===== src/rtl/instr_fetch_ctrl_if.sv =====
// Fetch-controller bus: control inputs, instruction-memory port and IF/ID outputs.
// FETCH_PERF_CNT_EN adds the cycle/stall/flush counter outputs.
interface instr_fetch_ctrl_if #(
    parameter int PC_W    = 10,
    parameter int INSTR_W = 9
);
    logic               start;
    logic               stall;
    logic               branch;
    logic [PC_W-1:0]    branch_target;
    logic [PC_W-1:0]    imem_addr;
    logic [INSTR_W-1:0] imem_rdata;
    logic [INSTR_W-1:0] instr_out;
    logic [PC_W-1:0]    instr_pc;
    logic               instr_valid;
    logic [PC_W-1:0]    pc;
    logic               done;
`ifdef FETCH_PERF_CNT_EN
    logic [31:0]        cycle_cnt;
    logic [31:0]        stall_cnt;
    logic [15:0]        flush_cnt;
`endif

    modport master (
        input  start, stall, branch, branch_target, imem_rdata,
        output imem_addr, instr_out, instr_pc, instr_valid, pc, done
`ifdef FETCH_PERF_CNT_EN
        , output cycle_cnt, stall_cnt, flush_cnt
`endif
    );

    modport slave (
        output start, stall, branch, branch_target, imem_rdata,
        input  imem_addr, instr_out, instr_pc, instr_valid, pc, done
`ifdef FETCH_PERF_CNT_EN
        , input cycle_cnt, stall_cnt, flush_cnt
`endif
    );
endinterface


===== src/rtl/instr_fetch_ctrl.sv =====
// Instruction fetch controller: IDLE/RUN/DRAIN/DONE sequencer over a combinational ROM.
// Optional FETCH_PERF_CNT_EN adds saturating cycle/stall/flush counters.
module instr_fetch_ctrl #(
    parameter int                  PC_W         = 10,
    parameter int                  INSTR_W      = 9,
    parameter logic [INSTR_W-1:0]  HALT_INSTR   = '1,
    parameter int                  DRAIN_CYCLES = 4
) (
    input  logic                clk_i,
    input  logic                reset_i,
    instr_fetch_ctrl_if.master  bus
);
    localparam int CNT_W = 4;

    typedef enum logic [1:0] {IDLE, RUN, DRAIN, DONE} state_e;

    state_e             state_q, state_d;
    logic [PC_W-1:0]    pc_q, pc_d;
    logic [INSTR_W-1:0] instr_q, instr_d;
    logic [PC_W-1:0]    ipc_q, ipc_d;
    logic               vld_q, vld_d;
    logic               done_q, done_d;
    logic [CNT_W-1:0]   cnt_q, cnt_d;
    logic               start_acc;

    always_ff @(posedge clk_i or posedge reset_i) begin
        if (reset_i) begin
            state_q <= IDLE;
            pc_q    <= '0;
            instr_q <= '0;
            ipc_q   <= '0;
            vld_q   <= 1'b0;
            done_q  <= 1'b0;
            cnt_q   <= '0;
        end else begin
            state_q <= state_d;
            pc_q    <= pc_d;
            instr_q <= instr_d;
            ipc_q   <= ipc_d;
            vld_q   <= vld_d;
            done_q  <= done_d;
            cnt_q   <= cnt_d;
        end
    end

    always_comb begin
        state_d   = state_q;
        pc_d      = pc_q;
        instr_d   = instr_q;
        ipc_d     = ipc_q;
        vld_d     = vld_q;
        done_d    = done_q;
        cnt_d     = cnt_q;
        start_acc = 1'b0;
        case (state_q)
            IDLE: begin
                pc_d  = '0;
                vld_d = 1'b0;
                // The start edge only arms RUN; the first fetch happens one edge later.
                if (bus.start) begin
                    state_d   = RUN;
                    start_acc = 1'b1;
                end
            end
            RUN: begin
                if (bus.branch) begin
                    pc_d  = bus.branch_target;
                    vld_d = 1'b0;
                end else if (!bus.stall) begin
                    instr_d = bus.imem_rdata;
                    ipc_d   = pc_q;
                    vld_d   = 1'b1;
                    if (bus.imem_rdata == HALT_INSTR) begin
                        state_d = DRAIN;
                        cnt_d   = CNT_W'(DRAIN_CYCLES);
                    end else begin
                        pc_d = pc_q + 1'b1;
                    end
                end
            end
            DRAIN: begin
                // A late branch means the halt was fetched down a wrong path.
                if (bus.branch) begin
                    pc_d    = bus.branch_target;
                    vld_d   = 1'b0;
                    cnt_d   = '0;
                    state_d = RUN;
                end else if (!bus.stall) begin
                    vld_d = 1'b0;
                    cnt_d = cnt_q - 1'b1;
                    if (cnt_q == CNT_W'(1)) begin
                        state_d = DONE;
                        done_d  = 1'b1;
                    end
                end
            end
            DONE: begin
                vld_d = 1'b0;
                if (bus.start) begin
                    pc_d      = '0;
                    done_d    = 1'b0;
                    state_d   = RUN;
                    start_acc = 1'b1;
                end
            end
            default: state_d = IDLE;
        endcase
    end

    assign bus.imem_addr   = pc_q;
    assign bus.pc          = pc_q;
    assign bus.instr_out   = instr_q;
    assign bus.instr_pc    = ipc_q;
    assign bus.instr_valid = vld_q;
    assign bus.done        = done_q;

`ifdef FETCH_PERF_CNT_EN
    logic [31:0] cyc_q, stl_q;
    logic [15:0] fls_q;
    logic        active;

    assign active = (state_q == RUN) || (state_q == DRAIN);

    always_ff @(posedge clk_i or posedge reset_i) begin
        if (reset_i) begin
            cyc_q <= '0;
            stl_q <= '0;
            fls_q <= '0;
        end else if (start_acc) begin
            cyc_q <= '0;
            stl_q <= '0;
            fls_q <= '0;
        end else if (active) begin
            if (cyc_q != '1)
                cyc_q <= cyc_q + 32'd1;
            if ((state_q == RUN) && bus.stall && !bus.branch && (stl_q != '1))
                stl_q <= stl_q + 32'd1;
            if (bus.branch && (fls_q != '1))
                fls_q <= fls_q + 16'd1;
        end
    end

    assign bus.cycle_cnt = cyc_q;
    assign bus.stall_cnt = stl_q;
    assign bus.flush_cnt = fls_q;
`endif
endmodule


===== src/flat_wrapper.sv =====
// flat-port wrapper written by rule: the top's interface ports become plain ports
module instr_fetch_ctrl_flat 
#(
    parameter int                  PC_W         = 10,
    parameter int                  INSTR_W      = 9,
    parameter logic [INSTR_W-1:0]  HALT_INSTR   = '1,
    parameter int                  DRAIN_CYCLES = 4
)
  (clk_i, reset_i, bus_start, bus_stall, bus_branch, bus_branch_target, bus_imem_rdata, bus_imem_addr, bus_instr_out, bus_instr_pc, bus_instr_valid, bus_pc, bus_done);
  instr_fetch_ctrl_if #(.PC_W(PC_W), .INSTR_W(INSTR_W)) bus_i ();
  input  logic clk_i;
  input  logic reset_i;
  input wire logic [$bits(bus_i.start)-1:0] bus_start;
  input wire logic [$bits(bus_i.stall)-1:0] bus_stall;
  input wire logic [$bits(bus_i.branch)-1:0] bus_branch;
  input wire logic [$bits(bus_i.branch_target)-1:0] bus_branch_target;
  input wire logic [$bits(bus_i.imem_rdata)-1:0] bus_imem_rdata;
  output wire logic [$bits(bus_i.imem_addr)-1:0] bus_imem_addr;
  output wire logic [$bits(bus_i.instr_out)-1:0] bus_instr_out;
  output wire logic [$bits(bus_i.instr_pc)-1:0] bus_instr_pc;
  output wire logic [$bits(bus_i.instr_valid)-1:0] bus_instr_valid;
  output wire logic [$bits(bus_i.pc)-1:0] bus_pc;
  output wire logic [$bits(bus_i.done)-1:0] bus_done;
  assign bus_i.start = bus_start;
  assign bus_i.stall = bus_stall;
  assign bus_i.branch = bus_branch;
  assign bus_i.branch_target = bus_branch_target;
  assign bus_i.imem_rdata = bus_imem_rdata;
  assign bus_imem_addr = bus_i.imem_addr;
  assign bus_instr_out = bus_i.instr_out;
  assign bus_instr_pc = bus_i.instr_pc;
  assign bus_instr_valid = bus_i.instr_valid;
  assign bus_pc = bus_i.pc;
  assign bus_done = bus_i.done;
  instr_fetch_ctrl #(.PC_W(PC_W), .INSTR_W(INSTR_W), .HALT_INSTR(HALT_INSTR), .DRAIN_CYCLES(DRAIN_CYCLES)) u_core (.clk_i(clk_i), .reset_i(reset_i), .bus(bus_i));
endmodule

===== config.mk =====
export PLATFORM = asap7
export DESIGN_NAME = instr_fetch_ctrl_flat
export DESIGN_NICKNAME = d
export VERILOG_FILES = /design/src/rtl/instr_fetch_ctrl_if.sv /design/src/rtl/instr_fetch_ctrl.sv /design/src/flat_wrapper.sv
export SDC_FILE = /design/constraint.sdc
export NUM_CORES = 1
export LEC_CHECK = 0
export BUFFER_PORTS_ARGS = -buffer_cell BUFx2_ASAP7_75t_R
export CELL_PAD_IN_SITES_DETAIL_PLACEMENT = 1
export CELL_PAD_IN_SITES_GLOBAL_PLACEMENT = 2
export CORE_MARGIN = 1.5
export CORE_UTILIZATION = 36
export CORNER = BC
export DETAILED_ROUTE_END_ITERATION = 8
export GPL_ROUTABILITY_DRIVEN = 0
export GPL_TIMING_DRIVEN = 1
export PLACE_DENSITY = 0.82
export SYNTH_ARGS = -nofsm -noshare
export SYNTH_HDL_FRONTEND = slang
export SYNTH_SLANG_ARGS = --single-unit

===== constraint.sdc =====
# times in ps, capacitances in fF
create_clock -name clk_i -period 505 [get_ports clk_i]
set_input_delay 101 -clock clk_i [delete_from_list [all_inputs] [get_ports clk_i]]
set_output_delay 101 -clock clk_i [all_outputs]
set_load 3 [all_outputs]

==> results of run 1 <==
## synth_stat cells
master / n
OR2x2: 2
OA211x2: 3
AO21x1: 32
BUFx3: 1
NAND2x1: 6
INVx3: 1
OR3x1: 5
AO211x2: 1
AOI22x1: 1
AND3x4: 1
NOR2x1: 5
BUFx6f: 1
OA22x2: 1
BUFx2: 16
AND2x2: 3
AOI211x1: 1
OR4x1: 2
OR2x4: 1
AO22x1: 4
AND4x1: 5
AOI21x1: 1
AO32x1: 10
TIEHIx1: 1
INVx1: 45
AO221x1: 2
OA21x2: 29
DFFASRHQNx1: 37
OR5x1: 1
OR3x2: 1
OAI22x1: 1
AO22x2: 2
AND3x1: 4
## critical path, cell delays in order, from the launching register on
cell and delay, ps:
DFFASRHQNx1 72, INVx1 24, AND3x4 43, NAND2x1 62, OA21x2 29
## where the power goes
| group | internal (µW) | total, µW | switching, µW |
|---|---|---|---|
| Combinational | 162 | 342 | 180 |
| Clock | 42.6 | 79.5 | 36.9 |
| Sequential | 178 | 214 | 36.1 |
| Total | 382 | 635 | 253 |
## registers in the layout, indices dropped and copies added, names as in the netlist
signal                  flops
u_core.bus.done             1
u_core.bus.instr_pc        10
u_core.bus.imem_addr       10
u_core.bus.instr_valid      1
u_core.bus.instr_out        9
u_core.state_q              2
u_core.cnt_q                4
## cells in the final DEF, fill, tap and decap left out, drive strengths merged, types with 6 or more instances in the layout
cell type and count:
INV 46, NAND2 6, AO32 10, OA21 29, DFFASRHQN 37, TIEHI 37, OR3 6, AO22 6
BUF 72, AO21 32
## layer usage
| layer | vias to the layer above | track usage | share of wire | routed length (µm) |
|---|---|---|---|---|
| M1 | 907 | - | - | - |
| M2 | 1353 | 0.135 | 0.42 | 302 |
| M3 | 125 | 0.114 | 0.46 | 337 |
| M4 | 41 | 0.0178 | 0.072 | 52 |
| M5 | 0 | 0.0197 | 0.047 | 34 |
| M6 | 0 | 0 | 0 | 0 |
| M7 | - | 0 | 0 | 0 |
## worst max path at each step
stage | slack (ps) | endpoint | start | cells after the start
floorplan | 274 | u_core.state_q[1] | bus_imem_rdata[0] | 5
global placement | 219 | u_core.bus.instr_pc[5] | bus_stall | 4
detailed placement | 215 | u_core.bus.instr_pc[5] | bus_stall | 4
CTS | 253 | u_core.bus.instr_pc[9] | u_core.state_q[0] | 4
global route | 238 | u_core.bus.instr_pc[7] | u_core.state_q[0] | 4
finish | 248 | u_core.bus.instr_pc[7] | u_core.state_q[0] | 4
## kinds of logic (layout without fill, tap and decap cells)
group,after synthesis,in the layout
other cells,1,37
flops,37,37
buf+inv,64,118
compound gates,88,88
simple gates,36,36
## layout make-up
| type | instances | area [µm²] |
|---|---|---|
| Multi-Input combinational cell | 124 | 12.8 |
| Timing Repair Buffer | 64 | 4.67 |
| Inverter | 46 | 2.04 |
| Tie cell | 37 | 1.62 |
| Tap cell | 66 | 1.92 |
| Fill cell | 584 | 43.3 |
| Sequential cell | 37 | 14.0 |
| Clock buffer | 8 | 0.904 |
## stage by stage
| stage | hold slack [ps] | instances | power [µW] | cell area, µm² | setup WS [ps] |
|---|---|---|---|---|---|
| global route | 45.4 | 382 | 660 | 38.0 | 238 |
| detailed placement | 43.6 | 374 | 563 | 37.1 | 215 |
| global placement | 41.2 | 374 | 562 | 37.1 | 219 |
| finish | 42.7 | 382 | 635 | 38.0 | 248 |
| CTS | 43.8 | 382 | 641 | 38.0 | 253 |
| floorplan | 39.0 | 262 | 487 | 31.9 | 274 |
==> flow_summary.ini, run 1 <==
[setup_path]
reg2reg_depth = 4
start_kind = register
critPathRequiredTime_ps = 531
worstPathMaxFanout = 43
r2r_slack_ps = 248
cp.arrival_ps = 283
worst_setup_path_end_kind = register
timing.rr.start = u_core.state_q[0]
criticalPathCategory = register to register
rr_endpoint = u_core.bus.instr_pc[7]

[timing]
fmax_mhz = 3890
setup_violations = 0
fin_crit_sh = 0.508
period_minus_slack_ps = 257
grt_setup_unrepaired = no
finalHoldViolCount = 0
max-slew-margin-rel = 0.271
finalSetupTns_ps = 0
worst_slew_pin_slew_ps = 233
fin_skew_ps = 3.14
slew_viol_final = 0

[clock_tree]
cts_tree = built
cts_setup_buffers = 0
clock_sinks = 37
root_buffer = BUFx2
htree_levels = 2
clk_pin_slew_worst_paths_ps = 25
clock_latency_ps = 38
hold_buffers = 0
cts-buffers-inserted = 5
ctsResizeCount = 0
cts_buffer_depth = 2

[yosys]
synthesis.instances = 226
synth_xor_area_frac = 0
yosysTopAreaCellShare = 0.463
yosysSeqAreaShare = 0.463
synth_comb_area_leader = compound AO/OA/AOI/OAI gates
yosys.area_share.adder = 0
synth_cell_types = 32
avgSynthCellArea_um2 = 0.134
synthSimpleGateAreaFrac = 0.114
ys_seq_elements = 37
yosysTopAreaCell = DFFASRHQNx1
synth_compound_gate_area_share = 0.308
yosys-top-cells-area = DFFASRHQNx1 46%, OA21x2 9.8%, AO21x1 9.2%
netlist_area_um2 = 30.3
synthesis.yosys.warnings = 1

[placement]
dp_hpwl_um = 542
portBuffers = 64

[route]
vias_per_cell = 6.35
drcViolationCount = 0
num_vias = 2426
wl_per_cell_um = 1.90
firstDrtPassIters = 3
wl_um = 727
dr.first_iter.drc_count = 73
antenna_left = 0

[global_route]
grt_pass1_wl_um = 1130
grt_usage = 0.0585
grt_max_degree = 44
grt_pass1_vias = 2245
gr-total-overflow = 0

[die]
die_h_um = 12.2
die_x_um = 12.2
pin_count = 65
die-area_um2 = 148
core_area_um2 = 81.3
start_util = 0.373
core.rowCount = 33

[layout]
postLayoutCoreUtil = 0.467
antennaDiodeCount = 0
drive_gt1_frac = 0.370
area_growth_pct = 25.3
fin_nets = 339

[min_path]
hold_end = u_core.bus.done
hold_depth = 1
hold_path.class = register to register
hold_start = u_core.bus.done

[status]
status = finished clean

[pwr]
leakage_uw = 0.0168
power.density_nw_per_um2 = 16700
peakVddDrop_mv = 2.76

[run]
drv_cap = 0
Note: power is estimated with default switching activity, not from simulation.
==> run 2: changes to the inputs <==
- CORE_UTILIZATION: 36 -> 30
- PLACE_DENSITY: 0.82 -> 0.73
- clock period: 505 -> 210 ps (I/O delays scaled with it)
==> flow_summary.ini, run 2 (synthesis gave the netlist of run 1 again) <==
[status]
status = finished clean

[placement]
place_area_um2 = 38.1
dp.cells = 389
portBuffers = 64
dp_hpwl_um = 592
dp_slack_ps = 17.1

[die]
die-area_um2 = 170
start_util = 0.312
pin_count = 65
core.rowCount = 36
die_h_um = 13.0
die_x_um = 13.0
core_area_um2 = 97.1

[clock_tree]
clk_pin_slew_worst_paths_ps = 28
htree_levels = 2
ctsResizeCount = 0
cts_tree = built
cts_setup_buffers = 0
hold_buffers = 0
cts-buffers-inserted = 5
cts_buffer_depth = 2
root_buffer = BUFx2
clock_sinks = 37
clock_latency_ps = 40

[timing]
max-slew-margin-rel = 0.719
finalHoldViolCount = 0
fin_crit_sh = 0.898
setup_violations = 0
grt_setup_unrepaired = no
fmax_mhz = 5300
slew_viol_final = 0
fin_skew_ps = 3.14
setup_ws_ps = 21.4
finalSetupTns_ps = 0
period_minus_slack_ps = 189
worst_slew_pin_slew_ps = 89.9

[layout]
fin_nets = 348
drive_gt1_frac = 0.388
layout_commonest_cell = BUFx2
fin_cells = 397
layout_common_cells = 69 x BUFx2, 45 x INVx1, 37 x DFFASRHQNx1, 37 x TIEHIx1, 32 x AO21x1
final_area_um2 = 38.8
antennaDiodeCount = 0
area_growth_pct = 28.0

[setup_path]
r2r_slack_ps = 23
criticalPathCategory = register to output pin
worstPathMaxFanout = 6
cp.arrival_ps = 147
critPathRequiredTime_ps = 168
worst_setup_path_end_kind = output pin
start_kind = register

[run]
drv_cap = 0

[route]
antenna_left = 0
num_vias = 2462
firstDrtPassIters = 2
drcViolationCount = 0
wl_um = 781
dr.first_iter.drc_count = 65
wl_per_cell_um = 1.97
vias_per_cell = 6.20

[global_route]
grt_usage = 0.0564
grt_pass1_vias = 2417
grt_pass1_wl_um = 1240
grt_max_degree = 38
gr-total-overflow = 0

[min_path]
hold_path.class = input port to register

[pwr]
power.density_nw_per_um2 = 39400
leakage_uw = 0.0174
peakVddDrop_mv = 7.59
p_total_uw = 1530
## run 2: cell count changes in the layout (fill, tap and decap cells not counted)
cell    before  now
BUFx6f       0    1
INVx4        0    1
BUFx3        0    8
BUFx8        0    1
BUFx2       70   69
BUFx12       2    0
INVx3        1    2
## run 2: final cells by class
| type | instances | area, µm² |
|---|---|---|
| clock buffers | 6 | 0.539 |
| clock inverters | 2 | 0.160 |
| fillers | 631 | 58.3 |
| inverters | 46 | 2.04 |
| multi-input cells | 124 | 12.8 |
| flip-flops and latches | 37 | 14.0 |
| well taps | 72 | 2.10 |
| tie cells | 37 | 1.62 |
| repair buffers | 73 | 5.51 |
## run 2: routing by layer
metal	track usage	part of all wire	vias up	wire [µm]
M1	-	-	925	-
M7	0	0	-	0
M2	0.131	0.42	1374	326
M6	0	0	0	0
M4	0.0159	0.078	40	61
M5	0.0183	0.045	0	35
M3	0.110	0.46	123	358
## run 2: path summary, 6_finish.rpt
path	startpoint	depth (start not counted)	to
worst max-delay path	u_core.bus.imem_addr[0]	3	bus_pc[0]
worst min-delay path	bus_start	2	u_core.bus.done
worst max register to register	u_core.state_q[0]	6	u_core.bus.imem_addr[0]
worst min register to register	u_core.bus.done	1	u_core.bus.done
max in group asynchronous	reset_i	3	u_core.bus.done
min in group asynchronous	reset_i	3	u_core.bus.instr_out[1]
## run 2: critical path, stage by stage, from the launching register on
cell         delay [ps]
DFFASRHQNx1          47
BUFx3                20
INVx1                18
BUFx2                22
## run 2: through the flow
stage | util | hold slack (ps)
5_1_grt | 0.399 | 2.84
2_1_floorplan | - | 37.5
3_5_place_dp | 0.392 | 41.1
6_report | 0.399 | 6.01
4_1_cts | 0.399 | 4.26
3_3_place_gp | 0.392 | 41.3
## run 2: power breakdown
| part | total (µW) | internal, µW | switching [µW] |
|---|---|---|---|
| clock | 159 | 59.7 | 99.4 |
| combinational | 876 | 412 | 463 |
| sequential | 493 | 427 | 66.3 |
| total | 1530 | 899 | 629 |
==> run 3: changes to the inputs <==
- RECOVER_POWER: unset -> 25
- SKIP_CTS_REPAIR_TIMING: unset -> 1
==> flow_summary.ini, run 3 (synthesis gave the netlist of run 1 again) <==
[setup_path]
critPathBufInv = 3
critPathSlowestCell = DFFASRHQNx1
rr_endpoint = u_core.bus.imem_addr[0]
critPathMaxStageDelay_ps = 47
reg2reg_depth = 6
timing.rr.start = u_core.state_q[0]
worst_setup_path_end_kind = output pin
crit_chain = BUFx3, INVx1, BUFx2
critPathRequiredTime_ps = 168
criticalPathCategory = register to output pin
worstPathMaxFanout = 6
start_kind = register
r2r_slack_ps = 23
cp.arrival_ps = 147
path_delay_family = buffers and inverters

[layout]
postLayoutCoreUtil = 0.399
fin_nets = 348
drive_gt1_frac = 0.388
layout_commonest_cell = BUFx2
area_growth_pct = 28.0
layout_common_cells = 70 x BUFx2, 45 x INVx1, 37 x DFFASRHQNx1, 37 x TIEHIx1, 32 x AO21x1
antennaDiodeCount = 0

[timing]
max-slew-margin-rel = 0.607
finalHoldViolCount = 0
finalSetupTns_ps = 0
fmax_mhz = 5300
slew_viol_final = 0
worst_slew_pin_slew_ps = 126
fin_skew_ps = 3.14
fin_crit_sh = 0.898
period_minus_slack_ps = 189
grt_setup_unrepaired = no
setup_violations = 0

[min_path]
hold_end = u_core.bus.done
hold_depth = 2
hold_path.class = input port to register
hold_start = bus_start

[clock_tree]
cts-buffers-inserted = 5
cts_tree = built
cts_buffer_depth = 2
clk_pin_slew_worst_paths_ps = 28
clock_latency_ps = 40
clock_sinks = 37
htree_levels = 2
root_buffer = BUFx2

[global_route]
grt_pass1_vias = 2417
grt_max_degree = 38
gr-total-overflow = 0
grt_usage = 0.0564
grt_pass1_wl_um = 1240

[pwr]
seq_power_share = 0.323
switching_share = 0.412
leakage_uw = 0.0174
p_int_uw = 899
peakVddDrop_mv = 7.59
p_comb_frac = 0.573
power.density_nw_per_um2 = 39400
power_frac_clock = 0.104
power.switching_uw = 629

[run]
drv_cap = 0

[placement]
portBuffers = 64
dp_hpwl_um = 592

[die]
pin_count = 65
core_area_um2 = 97.1
die_h_um = 13.0
die-area_um2 = 170
core.rowCount = 36
die_x_um = 13.0
start_util = 0.312

[route]
wl_um = 781
antenna_left = 0
wl_per_cell_um = 1.97
num_vias = 2462
firstDrtPassIters = 2
vias_per_cell = 6.20
dr.first_iter.drc_count = 65
drcViolationCount = 0

[status]
status = finished clean
-- run 3: cell types whose count changed in the layout (fill, tap and decap cells not counted) --
cell / delta
BUFx2: +1
BUFx3: -1
-- run 3: layer usage --
metal  share of wire  GRT usage  up-vias  wire length, µm
M4             0.078     0.0159       40               61
M7                 0          0        -                0
M5             0.045     0.0183        0               35
M1                 -          -      925                -
M3              0.46      0.110      123              358
M6                 0          0        0                0
M2              0.42      0.131     1374              326
-- run 3: final cells by class --
cell class,count,area [µm²]
clock buffer,6,0.539
clock inverter,2,0.160
fill,631,58.3
inverter,46,2.04
multi-input combinational,124,12.8
sequential,37,14.0
tap,72,2.10
tie,37,1.62
timing repair buffer,73,5.50
-- run 3: through the flow --
stage	area, µm²	hold slack (ps)	cells	worst slack (ps)	power (µW)
after detailed placement	38.1	41.1	389	17.1	1390
after CTS	38.8	4.26	397	20.3	1540
after global routing	38.8	2.84	397	15.7	1600
final	38.8	6.01	397	21.4	1530
after global placement	38.1	41.3	389	16.9	1390
after floorplan	31.9	37.5	262	33.0	1170
-- run 3: power by group through the flow --
stage          combinational [µW]  clock, µW  sequential [µW]
3_3_place_gp                  884          0              501
5_1_grt                       925        170              501
4_1_cts                       889        162              494
6_report                      876        159              493
3_5_place_dp                  887          0              502
2_1_floorplan                 666          0              505
-- run 3: how the worst max path moves through the flow --
stage,start,endpoint,slack [ps],cells after the start
floorplan,u_core.bus.imem_addr[0],u_core.bus.imem_addr[7],33,5
global placement,bus_imem_rdata[0],u_core.state_q[1],17,6
detailed placement,bus_imem_rdata[0],u_core.state_q[1],17,6
CTS,u_core.bus.imem_addr[0],bus_pc[0],20,3
global route,u_core.bus.imem_addr[0],bus_pc[0],16,3
finish,u_core.bus.imem_addr[0],bus_pc[0],21,3
